--- src/rtl/contador_prog.sv ---
// contador_prog: programmable up/down counter with range 0..max_val.
// Priority each cycle: load, then count enable, then hold.
// Boundary mode is selected at build time by the macro CONTADOR_PROG_SAT_EN:
//   undefined -> the count wraps at 0 and max_val
//   defined   -> the count saturates at 0 and max_val
// tc is a registered flag that is set on every enabled cycle that hits a boundary.
module contador_prog #(
   parameter int NBITS = 8,
   parameter int INIT  = 0
) (
   input  logic             clk,
   input  logic             reset,
   input  logic             en,
   input  logic             up,
   input  logic             load,
   input  logic [NBITS-1:0] load_val,
   input  logic [NBITS-1:0] max_val,
   output logic [NBITS-1:0] out,
   output logic             tc
);

   localparam logic [NBITS-1:0] INIT_V = INIT[NBITS-1:0];
   localparam logic [NBITS-1:0] ONE    = NBITS'(1);

   logic [NBITS-1:0] out_q, out_d;
   logic             tc_q, tc_d;

   // Next count and terminal-count flag from load / enable / direction.
   always_comb begin
      out_d = out_q;
      tc_d  = 1'b0;
      if (load) begin
         // Clamp the loaded value into the legal range.
         out_d = (load_val > max_val) ? max_val : load_val;
      end else if (en) begin
         if (out_q > max_val) begin
            // max_val was lowered below the current count.
`ifdef CONTADOR_PROG_SAT_EN
            out_d = max_val;
`else
            out_d = '0;
`endif
            tc_d  = 1'b1;
         end else if (up) begin
            if (out_q == max_val) begin
`ifdef CONTADOR_PROG_SAT_EN
               out_d = max_val;
`else
               out_d = '0;
`endif
               tc_d  = 1'b1;
            end else begin
               out_d = out_q + ONE;
            end
         end else begin
            if (out_q == '0) begin
`ifdef CONTADOR_PROG_SAT_EN
               out_d = '0;
`else
               out_d = max_val;
`endif
               tc_d  = 1'b1;
            end else begin
               out_d = out_q - ONE;
            end
         end
      end
   end

   // State register; reset forces INIT immediately, independent of clk.
   always_ff @(posedge clk or negedge reset) begin
      if (!reset) begin
         out_q <= INIT_V;
         tc_q  <= 1'b0;
      end else begin
         out_q <= out_d;
         tc_q  <= tc_d;
      end
   end

   assign out = out_q;
   assign tc  = tc_q;

endmodule

--- config.mk ---
export PLATFORM = ihp-sg13g2
export DESIGN_NAME = contador_prog
export DESIGN_NICKNAME = d
export VERILOG_FILES = /design/src/rtl/contador_prog.sv
export SDC_FILE = /design/constraint.sdc
export NUM_CORES = 1
export LEC_CHECK = 0
export BUFFER_PORTS_ARGS = -buffer_cell sg13g2_buf_2
export CORE_MARGIN = 20
export CORE_UTILIZATION = 40
export DETAILED_ROUTE_END_ITERATION = 7
export PLACE_DENSITY = 0.69
export SYNTH_ARGS = -nofsm -noshare
export SYNTH_HDL_FRONTEND = slang
export SYNTH_SLANG_ARGS = --single-unit
--- constraint.sdc ---
create_clock -name clk -period 3.6 [get_ports clk]
set_input_delay 0.72 -clock clk [delete_from_list [all_inputs] [get_ports clk]]
set_output_delay 0.72 -clock clk [all_outputs]
set_load 0.01 [all_outputs]
--- ihp-sg13g2_excerpts/config.mk ---
# From ihp-sg13g2/config.mk (excerpt)
# A value set with ?= is a default, which the design's own settings replace.
export DONT_USE_CELLS += \
sg13g2_lgcp_1 \
sg13g2_sighold \
sg13g2_slgcp_1 \
sg13g2_dfrbp_2
export MIN_ROUTING_LAYER    ?= Metal2
export MAX_ROUTING_LAYER    ?= Metal5
--- ihp-sg13g2_excerpts/tech.lef ---
# From ihp-sg13g2/lef/sg13g2_tech.lef (excerpt)
LAYER Metal2
  TYPE ROUTING ;
  DIRECTION VERTICAL ;
  PITCH 0.48 ;
  WIDTH 0.20 ;
END Metal2
LAYER Metal3
  TYPE ROUTING ;
  DIRECTION HORIZONTAL ;
  PITCH 0.42 ;
  WIDTH 0.20 ;
END Metal3
LAYER Metal4
  TYPE ROUTING ;
  DIRECTION VERTICAL ;
  PITCH 0.48 ;
  WIDTH 0.20 ;
END Metal4
LAYER Metal5
  TYPE ROUTING ;
  DIRECTION HORIZONTAL ;
  PITCH 0.42 ;
  WIDTH 0.20 ;
END Metal5
# From ihp-sg13g2/lef/sg13g2_stdcell.lef (excerpt)
SITE CoreSite
  CLASS CORE ;
  SIZE 0.48 BY 3.78 ;
END CoreSite
--- ihp-sg13g2_excerpts/setRC.tcl ---
# From ihp-sg13g2/setRC.tcl (excerpt)
# Resistance in kohm and capacitance in pF, per um of wire. Final timing uses extracted values instead.
set_layer_rc -layer Metal2 -resistance 2.53519E-03 -capacitance 1.69121E-04
set_layer_rc -layer Metal3 -resistance 1.54329E-03 -capacitance 1.82832E-04
set_layer_rc -layer Metal4 -resistance 6.31424E-04 -capacitance 1.66454E-04
set_layer_rc -layer Metal5 -resistance 6.84051E-04 -capacitance 8.57431E-05
set_wire_rc -signal -resistance 2.07259E-03 -capacitance 1.73072E-04
set_wire_rc -clock -resistance 2.48603E-03 -capacitance 1.44812E-04
--- ihp-sg13g2_excerpts/cells.lib ---
/* Excerpt of the cell library that the flow read, with its values unchanged. It holds, for a
   selection of cell families, the type with the most total area after synthesis (run 1). It also
   covers part of the worst setup path after layout (run 1). Some of that path's arcs have their
   delay table, in full. Of an arc's conditions, only those that set its delay on the path are kept.
   Everything else is left out. */
/* ihp-sg13g2/lib/sg13g2_stdcell_typ_1p20V_25C.lib */
library (sg13g2_stdcell_typ_1p20V_25C) {
  delay_model : table_lookup;
  capacitive_load_unit (1,pf);
  leakage_power_unit : "1pW";
  time_unit : "1ns";
  voltage_unit : "1V";
  nom_temperature : 25;
  nom_voltage : 1.2;
  operating_conditions (sg13g2_stdcell_typ_1p20V_25C) {
    process : 1;
    temperature : 25;
    voltage : 1.2;
  }
  lu_table_template (TIMING_DELAY_7x7ds1) {
    variable_1 : input_net_transition;
    variable_2 : total_output_net_capacitance;
  }
  cell (sg13g2_a221oi_1) {
    area : 14.5152;
    cell_leakage_power : 157.856;
    pin (Y) {
      direction : "output";
      function : "!((A1*A2)+(B1*B2)+C1)";
    }
    pin (A1) {
      direction : "input";
      capacitance : 0.00296655;
    }
    pin (A2) {
      direction : "input";
      capacitance : 0.00300247;
    }
    pin (B1) {
      direction : "input";
      capacitance : 0.00292453;
    }
    pin (B2) {
      direction : "input";
      capacitance : 0.00302059;
    }
    pin (C1) {
      direction : "input";
      capacitance : 0.0028559;
    }
  }
  cell (sg13g2_dfrbpq_1) {
    area : 48.9888;
    cell_leakage_power : 510.516;
    pin (Q) {
      direction : "output";
      function : "IQ";
    }
    pin (CLK) {
      direction : "input";
      capacitance : 0.00276968;
    }
    pin (D) {
      direction : "input";
      capacitance : 0.00141962;
    }
    pin (RESET_B) {
      direction : "input";
      capacitance : 0.00508666;
    }
    ff (IQ,IQN) {
      clear : "RESET_B'";
      clocked_on : "CLK";
      next_state : "D";
    }
  }
  cell (sg13g2_o21ai_1) {
    area : 9.072;
    cell_leakage_power : 126.64;
    pin (Y) {
      direction : "output";
      function : "!((A1+A2)*B1)";
      timing () {
        related_pin : "B1";
        timing_sense : negative_unate;
        timing_type : combinational;
        when : "(!A1 * A2)";
        cell_fall (TIMING_DELAY_7x7ds1) {
          index_1 ("0.0186, 0.0966, 0.174, 0.3294, 0.6408, 1.263, 2.5074");
          index_2 ("0.001, 0.0234, 0.039, 0.0648, 0.108, 0.18, 0.3");
          values ( \
            "0.0305325, 0.125421, 0.189685, 0.295857, 0.473533, 0.769475, 1.2627", \
            "0.0513187, 0.164905, 0.230136, 0.336448, 0.514298, 0.81075, 1.30396", \
            "0.0623565, 0.198658, 0.268314, 0.376429, 0.554242, 0.850408, 1.34397", \
            "0.0764785, 0.250706, 0.332275, 0.450627, 0.633447, 0.929889, 1.42266", \
            "0.0946925, 0.325776, 0.429484, 0.57201, 0.778373, 1.08925, 1.58432", \
            "0.116567, 0.429012, 0.565673, 0.750947, 1.00547, 1.36629, 1.89842", \
            "0.139551, 0.558188, 0.747135, 0.995308, 1.33004, 1.78661, 2.42144" \
          );
        }
      }
    }
    pin (A1) {
      direction : "input";
      capacitance : 0.00337155;
    }
    pin (A2) {
      direction : "input";
      capacitance : 0.0033406;
    }
    pin (B1) {
      direction : "input";
      capacitance : 0.00320963;
    }
  }
  cell (sg13g2_xnor2_1) {
    area : 14.5152;
    pin (Y) {
      direction : "output";
      function : "!(A^B)";
      timing () {
        related_pin : "A";
        timing_sense : positive_unate;
        timing_type : combinational;
        when : "B";
        cell_rise (TIMING_DELAY_7x7ds1) {
          index_1 ("0.0186, 0.0966, 0.174, 0.3294, 0.6408, 1.263, 2.5074");
          index_2 ("0.001, 0.0234, 0.039, 0.0648, 0.108, 0.18, 0.3");
          values ( \
            "0.0729248, 0.140903, 0.184162, 0.255574, 0.375121, 0.574498, 0.906366", \
            "0.10391, 0.172873, 0.216345, 0.287862, 0.407449, 0.606753, 0.939012", \
            "0.125105, 0.195179, 0.238819, 0.31038, 0.43007, 0.62939, 0.961544", \
            "0.155739, 0.228027, 0.271689, 0.343391, 0.463161, 0.66248, 0.994477", \
            "0.198068, 0.277419, 0.320882, 0.392566, 0.512153, 0.711541, 1.04369", \
            "0.25358, 0.345386, 0.390384, 0.462101, 0.581458, 0.78095, 1.11214", \
            "0.325783, 0.438232, 0.486742, 0.560578, 0.68154, 0.882217, 1.21422" \
          );
        }
      }
    }
    pin (A) {
      direction : "input";
      capacitance : 0.00562179;
    }
    pin (B) {
      direction : "input";
      capacitance : 0.00508831;
    }
  }
}
* Cells and area after synthesis (run 1), for the excerpt's cell types *
cells by type
  library cell      number  area of all instances (um^2)
  dfrbpq_1          9       440.9
  o21ai_1           18      163.3
  a221oi_1          10      145.2
  xnor2_1           8       116.1
  other types (25)  137     1329.6
  all cells         182     2195.1

* Worst setup path after layout (run 1), arc by arc *
With extracted wires. A load is pins plus wire; the timer also models wire resistance, so a delay can differ from the table's value at that load.

start of the path
  path kind = in2reg
  input arrival = 0.7200 ns

arcs
  library cell  timing arc  edges       input wire delay (ns)  slew at the input (ns)  load capacitance (pF)  cell delay (ns)  output arrival (ns)
  buf_2         A->X        rise->rise  0.0000                 0.0001                  0.0452                 0.1142           0.8342
  xnor2_1       A->Y        rise->rise  0.0003                 0.1002                  0.0034                 0.1122           0.9467
  nand3_1       C->Y        rise->fall  0.0000                 0.0639                  0.0096                 0.1251           1.0718
  or4_1         A->X        fall->fall  0.0001                 0.1020                  0.0078                 0.2402           1.3121
  a221oi_1      A1->Y       fall->rise  0.0001                 0.0554                  0.0235                 0.3224           1.6345
  nor2b_2       A->Y        rise->fall  0.0003                 0.3465                  0.0127                 0.1012           1.7359
  a221oi_1      A2->Y       fall->rise  0.0001                 0.0762                  0.0088                 0.2108           1.9468
  o21ai_1       B1->Y       rise->fall  0.0002                 0.1735                  0.0029                 0.0736           2.0205

end of the path
  arrival = 2.0205 ns
  required time = 3.6414 ns
  setup slack = 1.6209 ns

==> results.yml, run 1 <==
clock_tree:
  path_clk_slew_ns: 0.04
  root_buffer: "buf_4"
  cts_made_buffers: 3
  cts_max_level: 1
  cts_resized: 0
  clkSinkCount: 9
  clk_path_buf_depth: 2
  insertion_delay_ns: 0.16
  cts_tree: "done"
  postCtsSetupBuffers: 0
  cts_hold_buf: 0
synth:
  synth_area_um2: 2195
  ys_seq_elements: 9
  synthXorXnorAreaFrac_pct: 11.90
  syn_inst: 182
  synth_top_area_share_pct: 20.09
  synth_nets: 203
  synth-simple-area-share_pct: 33.97
  synth_comb_area_leader: "simple AND/OR/NAND/NOR gates"
  synthMuxAreaShare_pct: 3.306
  synth_compound_area_share_pct: 23.54
  synth_top_area_cell: "dfrbpq_1"
  avgSynthCellArea_um2: 12.06
  synthTopCellsByArea: "dfrbpq_1, o21ai_1, a221oi_1"
  ys_types: 29
  synth_top_flop_cell: "dfrbpq_1"
  yosys_warnings: 1
  ys_seq_area_share_pct: 20.09
timing:
  worstMarginPinSlew_ns: 0.3465
  finalSetupViolations: 0
  drv_fanout: 0
  fin_crit_ns: 1.979
  post-route-period-util_pct: 54.97
  grt_setup_unrepaired: "no"
  drv_slew: 0
  hold_viol_final: 0
  max_freq_mhz: 505.3
  clock_skew_ns: 0.0005941
  tns_ns: 0
  max_slew_margin_pct: 86.18
flow_run:
  cap_violations: 0
drt:
  viasPerCell: 6.535
  vias: 1405
  avgRoutedWirePerCell_um: 24.89
  drt_iter0_markers: 75
  drtPass1Iterations: 4
  drc: 0
  antenna_left: 0
  routed_wl_mm: 5.351
finish:
  fill_cells: 322
  final_nets: 237
  diodes: 0
  syn2layout_area_growth_pct: 13.14
  drive_above_1_share_pct: 16.28
  fin_area_um2: 2484
placement:
  gp_congestion: 0.5185
  dpl_cell_area_um2: 2435
  port_buffers: 29
  hpwl_mm: 4.465
setup_path:
  worstPathArrival_ns: 2.02
  critical_path.startpoint: "max_val[3]"
  worstPathCellList: "buf_2 > xnor2_1 > nand3_1 > or4_1 > a221oi_1 > nor2b_2 > a221oi_1 > o21ai_1"
  critPathLaunchType: "input port"
  cp.required_ns: 3.64
  critical_path.max_stage_delay_ns: 0.32
  path_common_cell: "a221oi_1"
  path_buf_inv: 1
  crit_path_top_delay_cell: "a221oi_1"
  crit_type: "input port to register"
  worst_path_dominant_cell_family: "compound AO/OA/AOI/OAI gates"
  end_kind: "register"
  r2r-start: "out[0]$_DFFE_PN0P_"
  cp_max_fo: 8
global_routing:
  grt_pass1_wl_mm: 8.697
  grt_max_degree: 9
  grt_use_total_pct: 5.844
  antenna_found_initial: 0
  overflow: 0
  grt_pass1_vias: 1459
worst_hold_path:
  hold_path.class: "register to register"
  min-delay-start: "out[0]$_DFFE_PN0P_"
floorplanning:
  rows: 18
  die_h_um: 114.1
  core_um2: 5030
  io_pins: 30
  die_x_um: 114.1
  start_util_pct: 43.65
  die_area_um2: 13020
  nWellTaps: 0
run_status:
  status: "finished, final reports clean"
pwr:
  powerDensity_nw_per_um2: 154.9
  p_leak_nw: 167.0
  irDropWorstVdd_mv: 0.5928
==> layout by cell type (no fill, tap or decap), types with 9 or more instances in the layout <==
| master | n |
|---|---|
| buf_1 | 11 |
| dfrbpq_1 | 9 |
| a22oi_1 | 9 |
| nand2_1 | 14 |
| nor2b_1 | 9 |
| buf_2 | 29 |
| inv_1 | 11 |
| a221oi_1 | 10 |
| xor2_1 | 10 |
| o21ai_1 | 18 |
| nor2_1 | 13 |
==> worst reg2reg max path, delay by kind of cell, from the launching register on <==
family,cells,stage delay (ns)
XOR/XNOR,1,0.10
buffers and inverters,1,0.18
AND/OR/NAND/NOR,3,0.59
flip-flops,1,0.23
AO/OA/AOI/OAI,2,0.35
==> worst paths after layout <==
| path | endpoint | slack [ns] | cells after the start |
|---|---|---|---|
| max reg2reg | out[4]$_DFFE_PN0P_ | 2.02 | 7 |
| min | out[0]$_DFFE_PN0P_ | 0.45 | 2 |
| min reg2reg | out[0]$_DFFE_PN0P_ | 0.45 | 2 |
| max | out[1]$_DFFE_PN0P_ | 1.62 | 8 |
| max in group asynchronous | out[4]$_DFFE_PN0P_ | 2.63 | 2 |
| min in group asynchronous | tc$_DFF_PN0_ | 0.75 | 1 |
==> registers in the layout (all words and copies together), names as in the netlist <==
register / count
tc: 1
out: 8
==> final cells by class <==
type | instances | area [um2] | share of cell area, %
clock buffer | 3 | 43.55 | 1.753
clock inverter | 1 | 5.443 | 0.2191
sequential | 9 | 440.9 | 17.75
timing repair buffer | 40 | 342.9 | 13.81
inverter | 10 | 54.43 | 2.191
multi-input combinational | 152 | 1597 | 64.28
==> synth_stat cells, types with 4 or more instances <==
cell	instances
a21oi_1	8
a221oi_1	10
a22oi_1	9
and2_1	8
buf_1	6
buf_2	4
dfrbpq_1	9
inv_1	10
mux2_1	4
nand2_1	14
nand2b_1	8
nand3_1	8
nor2_1	13
nor2b_1	9
nor3_1	6
nor4_1	5
o21ai_1	18
xnor2_1	8
xor2_1	10
==> cells by family after synthesis <==
| kind of cell | after synthesis |
|---|---|
| AOI/OAI and AO/OA | 48 |
| xor gates and xnor gates | 18 |
| buffers and inverters | 21 |
| DFF | 9 |
| muxes | 4 |
| and+or+nand+nor | 82 |
==> where the power goes <==
part           total [mW]  switching, mW  internal (mW)
logic               0.164         0.0926         0.0716
clock network      0.0518         0.0204         0.0313
registers           0.169         0.0132          0.156
==> stage by stage <==
| stage | cells | setup slack [ns] | hold slack (ns) | utilization, % | power (mW) |
|---|---|---|---|---|---|
| 2_1_floorplan | 182 | 1.724 | 0.4642 | - | 0.2789 |
| 3_3_place_gp | 211 | 1.465 | 0.4176 | 48.41 | 0.3326 |
| 3_5_place_dp | 211 | 1.457 | 0.4254 | 48.41 | 0.3334 |
| 4_1_cts | 215 | 1.627 | 0.4408 | 49.39 | 0.3857 |
| 5_1_grt | 215 | 1.473 | 0.4803 | 49.39 | 0.4118 |
| 6_report | 215 | 1.621 | 0.4470 | 49.39 | 0.3848 |
==> layer usage <==
layer	GRT usage, %	vias to the layer above	wire (um)
Metal3	9.710	29	2559
Metal5	0	-	0
Metal1	-	724	-
Metal4	0	0	168
Metal2	14.19	652	2623
(Power assumes the default switching activity.)
==> run 2, diff against run 1 <==
==> constraint.sdc (replaced) <==
create_clock -name clk -period 1.9 [get_ports clk]
set_input_delay 0.38 -clock clk [delete_from_list [all_inputs] [get_ports clk]]
set_output_delay 0.38 -clock clk [all_outputs]
set_load 0.01 [all_outputs]
==> run 2 against run 1 <==
  * First-iteration DRC count up 9.3%
  * Final cell count up 1.9%
  * Setup slack worse by 1.3 ns
  * Critical path type unchanged
  * Largest power group unchanged
==> results.yml, run 2 (synthesized netlist as in run 1, its figures left out) <==
pwr:
  power.switching_uw: 243.4
  power.share.switching_pct: 33.04
  power_frac_clock_pct: 14.0
  powerDensity_nw_per_um2: 293.2
  p_comb_share_pct: 41.7
  p_seq_share_pct: 44.3
  irDropWorstVdd_mv: 1.065
  p_int_uw: 493.1
  p_leak_nw: 164.6
timing:
  max_slew_margin_pct: 85.72
  drv_fanout: 0
  fin_crit_ns: 1.576
  worstMarginPinSlew_ns: 0.3582
  hold_viol_final: 0
  finalSetupViolations: 0
  tns_ns: 0
  max_freq_mhz: 634.7
  clock_skew_ns: 0.003995
  drv_slew: 0
  whs_ns: 0.3818
  grt_setup_unrepaired: "no"
  post-route-period-util_pct: 82.93
drt:
  drtPass1Iterations: 4
  drt_iter0_markers: 82
  metal2Wirelength_mm: 2.661
  dr_wl_metal3_mm: 2.658
  viasPerCell: 6.338
  avgRoutedWirePerCell_um: 24.84
  vias: 1388
  routed_wl_mm: 5.441
  antenna_left: 0
  drc: 0
  dr_wl_metal4_um: 121
floorplanning:
  core_um2: 5030
  die_x_um: 114.1
  rows: 18
  nWellTaps: 0
  start_util_pct: 43.65
  die_h_um: 114.1
  die_area_um2: 13020
  io_pins: 30
clock_tree:
  clkSinkCount: 9
  cts_hold_buf: 0
  path_clk_slew_ns: 0.04
  postCtsSetupBuffers: 0
  root_buffer: "buf_4"
  clk_path_buf_depth: 2
  cts_tree: "done"
  cts_resized: 0
  cts_made_buffers: 3
  insertion_delay_ns: 0.17
  cts_max_level: 1
setup_path:
  worstPathCellList: "buf_2 > xnor2_1 > nand3_1 > or4_1 > a221oi_1 > and2_2 > a221oi_1 > o21ai_1"
  crit_type: "input port to register"
  worstPathArrival_ns: 1.61
  reg2regPathDepth: 7
  rrSetupSlack_ns: 0.47
  critPathLaunchType: "input port"
  path_buf_inv: 1
  critical_path.max_stage_delay_ns: 0.31
  r2r-start: "out[2]$_DFFE_PN0P_"
  end_kind: "register"
  cp.required_ns: 1.94
  path_common_cell: "a221oi_1"
  endpoint: "out[0]$_DFFE_PN0P_"
  regToRegEndpoint: "out[3]$_DFFE_PN0P_"
  critical_path.startpoint: "max_val[3]"
  cp_max_fo: 8
  crit_path_top_delay_cell: "a221oi_1"
  worst_path_dominant_cell_family: "simple AND/OR/NAND/NOR gates"
  path_depth: 8
global_routing:
  grt_max_degree: 9
  overflow: 0
  grt_pass1_vias: 1396
  grt_pass1_wl_mm: 8.438
  grt_use_total_pct: 5.836
  antenna_found_initial: 0
finish:
  drive_above_1_share_pct: 15.98
  final_nets: 241
  diodes: 0
  syn2layout_area_growth_pct: 14.46
  largest_reg_flops: 8
  fill_cells: 329
  final_common_cell: "buf_2"
  layout_common_cells: "buf_2, o21ai_1, buf_1"
placement:
  port_buffers: 29
  gp_congestion: 0.5185
  hpwl_mm: 4.519
run_status:
  status: "finished, final reports clean"
flow_run:
  cap_violations: 0
worst_hold_path:
  hold_path.class: "register to register"
run 2: routing by layer:
metal | vias to the layer above | part of all wire (%) | track usage, %
Metal5 | - | 0 | 0
Metal4 | 0 | 2.2 | 0.1502
Metal3 | 22 | 49 | 10.19
Metal2 | 635 | 49 | 13.37
Metal1 | 731 | - | -
run 2: worst min-delay path by stage:
stage,startpoint,endpoint,cells past startpoint
after floorplan,out[4]$_DFFE_PN0P_,out[4]$_DFFE_PN0P_,3
after global placement,out[5]$_DFFE_PN0P_,out[5]$_DFFE_PN0P_,2
after detailed placement,out[5]$_DFFE_PN0P_,out[5]$_DFFE_PN0P_,2
after CTS,out[5]$_DFFE_PN0P_,out[5]$_DFFE_PN0P_,2
after global routing,out[5]$_DFFE_PN0P_,out[5]$_DFFE_PN0P_,2
final,out[5]$_DFFE_PN0P_,out[5]$_DFFE_PN0P_,2
run 2: area by class of cell:
type	instances	area, um2	share of cell area [%]
clock inverters	1	5.443	0.2166
flip-flops and latches	9	440.9	17.55
repair buffers	44	372.0	14.80
clock buffers	3	43.55	1.733
inverters	10	54.43	2.166
multi-input cells	152	1597	63.54
run 2: power by group through the flow:
| stage | Combinational (mW) | Sequential [mW] | Clock (mW) |
|---|---|---|---|
| after detailed placement | 0.304 | 0.329 | 0 |
| final | 0.307 | 0.326 | 0.103 |
| after global routing | 0.339 | 0.330 | 0.111 |
| after global placement | 0.304 | 0.329 | 0 |
| after CTS | 0.306 | 0.326 | 0.103 |
| after floorplan | 0.213 | 0.316 | 0 |
run 2: worst register-to-register path: stages, from the launching register on:
cell and delay, ns:
dfrbpq_1 0.25, xor2_1 0.13, nor4_1 0.34, a21oi_1 0.26, a22oi_1 0.12, nor2_1 0.05, a22oi_1 0.07, o21ai_1 0.08
run 2: metrics by stage:
stage	util, %	area (um2)	std cells	setup WS (ns)	total power [mW]
finish	49.96	2513	219	0.3244	0.7367
global route	49.96	2513	219	0.2278	0.7802
CTS	49.96	2513	219	0.3212	0.7361
detailed placement	48.99	2464	215	0.1535	0.6329
global placement	48.99	2464	215	0.1944	0.6334
floorplan	-	2195	182	0.3639	0.5285
==> run 3, diff against run 2 <==
==> constraint.sdc (replaced) <==
create_clock -name clk -period 1.5 [get_ports clk]
set_input_delay 0.3 -clock clk [delete_from_list [all_inputs] [get_ports clk]]
set_output_delay 0.3 -clock clk [all_outputs]
set_load 0.01 [all_outputs]
==> run 3 against run 2 <==
  * First-iteration DRC count rose by 49%
  * Sequential cell count did not move
  * Routed wire length increased by 1.6%
  * Global-route usage hardly changed
  * Count of clock-buffer cells in the layout unchanged
  * Non-clock buffer count is 19 higher
  * Combinational power is 36% higher
  * Sequential power increased by 26%
  * Largest power group is now combinational logic
==> results.yml, run 3 (synthesized netlist as in run 1, its figures left out) <==
finish:
  final_nets: 260
  stdcell_count: 238
  layout_common_cells: "buf_2, buf_1, o21ai_1"
  fill_cells: 304
  fin_area_um2: 2693
  diodes: 0
  final_common_cell: "buf_2"
  largest_reg_flops: 8
  multi_input_area_um2: 1622
  seqCellArea_um2: 440.9
  syn2layout_area_growth_pct: 22.64
  drive_above_1_share_pct: 18.49
setup_path:
  worst_path_dominant_cell_family: "compound AO/OA/AOI/OAI gates"
  cp.required_ns: 1.53
  worstPathCellList: "buf_1 > a221oi_1 > a221oi_1 > a21oi_1 > nand2_2 > o21ai_1"
  reg2regPathDepth: 6
  path_buf_inv: 1
  critical_path.startpoint: "out[2]$_DFFE_PN0P_"
  path_depth: 6
  rrSetupSlack_ns: 0.14
  crit_path_top_delay_cell: "dfrbpq_1"
  critPathLaunchType: "register"
  r2r-start: "out[2]$_DFFE_PN0P_"
  endpoint: "out[7]$_DFFE_PN0P_"
  critical_path.max_stage_delay_ns: 0.24
  worstPathArrival_ns: 1.40
  path_common_cell: "a221oi_1"
  cp_max_fo: 8
  regToRegEndpoint: "out[7]$_DFFE_PN0P_"
  end_kind: "register"
  crit_type: "register to register"
drt:
  routed_wl_mm: 5.526
  drc: 0
  drtPass1Iterations: 4
  viasPerCell: 6.210
  vias: 1478
  avgRoutedWirePerCell_um: 23.22
  antenna_left: 0
  drt_iter0_markers: 122
pwr:
  power.switching_uw: 316.5
  p_seq_share_pct: 42.9
  power.share.switching_pct: 33.08
  power_frac_clock_pct: 13.6
  irDropWorstVdd_mv: 2.093
  p_int_uw: 640.0
  p_leak_nw: 155.8
  p_total_uw: 956.6
  powerDensity_nw_per_um2: 355.3
  p_comb_share_pct: 43.5
global_routing:
  grt_pass1_vias: 1445
  grt_pass1_wl_mm: 8.496
  overflow: 0
  antenna_found_initial: 0
  grt_use_total_pct: 5.812
  grt_max_degree: 9
flow_run:
  cap_violations: 0
timing:
  drv_fanout: 0
  fin_crit_ns: 1.361
  finalSetupViolations: 0
  drv_slew: 0
  post-route-period-util_pct: 90.76
  clock_skew_ns: 0.006627
  hold_viol_final: 0
  max_slew_margin_pct: 90.03
  grt_setup_unrepaired: "no"
  worstMarginPinSlew_ns: 0.2499
  max_freq_mhz: 734.5
clock_tree:
  cts_made_buffers: 3
  path_clk_slew_ns: 0.04
  clk_path_buf_depth: 2
  clkSinkCount: 9
  insertion_delay_ns: 0.17
  cts_max_level: 1
  cts_tree: "done"
  postCtsSetupBuffers: 0
  root_buffer: "buf_4"
placement:
  port_buffers: 29
  dpl_cell_area_um2: 2618
  dp_cells: 234
  hpwl_mm: 4.637
  gp_congestion: 0.5142
run_status:
  status: "finished, final reports clean"
floorplanning:
  die_x_um: 114.1
  rows: 18
  die_area_um2: 13020
  io_pins: 30
  nWellTaps: 0
  core_um2: 5030
  die_h_um: 114.1
  start_util_pct: 43.65
worst_hold_path:
  hold_path.class: "input port to asynchronous set/reset pin"
run 3: cell count changes in the layout (fill, tap and decap cells not counted), sizes merged:
cell	change
buf	+19
run 3: area by class of cell:
cell class                 instances  share of cell area, %
clock inverter                     1                 0.2022
multi-input combinational        152                  60.24
timing repair buffer              63                  19.54
inverter                          10                  2.022
clock buffer                       3                  1.617
sequential                         9                  16.37
run 3: power groups by stage:
stage          clock [mW]  combinational (mW)  sequential, mW
5_1_grt             0.142               0.458           0.416
6_report            0.130               0.416           0.410
3_3_place_gp            0               0.405           0.416
4_1_cts             0.131               0.409           0.411
2_1_floorplan           0               0.270           0.400
3_5_place_dp            0               0.409           0.413
run 3: how the worst min path moves through the flow:
stage,depth (start not counted),start,end
after floorplan,0,reset,out[0]$_DFFE_PN0P_
after global placement,3,out[4]$_DFFE_PN0P_,out[4]$_DFFE_PN0P_
after detailed placement,3,out[4]$_DFFE_PN0P_,out[4]$_DFFE_PN0P_
after CTS,1,reset,out[7]$_DFFE_PN0P_
after global routing,1,reset,out[7]$_DFFE_PN0P_
final,1,reset,out[7]$_DFFE_PN0P_
run 3: timing repair:
item / CTS / global route
setup endpoints to repair: 0 / 6
resized for setup: 0 / 3
hold buffers: 0 / 0
run 3: per-layer routing:
layer | vias to the layer above | global-route usage, % | wire (um)
Metal2 | 661 | 13.93 | 2583
Metal5 | - | 0 | 0
Metal1 | 769 | - | -
Metal3 | 48 | 9.796 | 2657
Metal4 | 0 | 0 | 285
run 3: metrics by stage:
stage,setup WS [ns],TNS [ns],hold slack (ns),util (%)
after floorplan,0.04385,0,0.3970,-
after global placement,-0.1733,-1.059,0.4409,52.06
after detailed placement,-0.1686,-1.033,0.4544,52.06
after CTS,0.004283,0,0.3388,53.03
after global routing,0.01155,0,0.3387,53.54
final,0.1386,0,0.3384,53.54
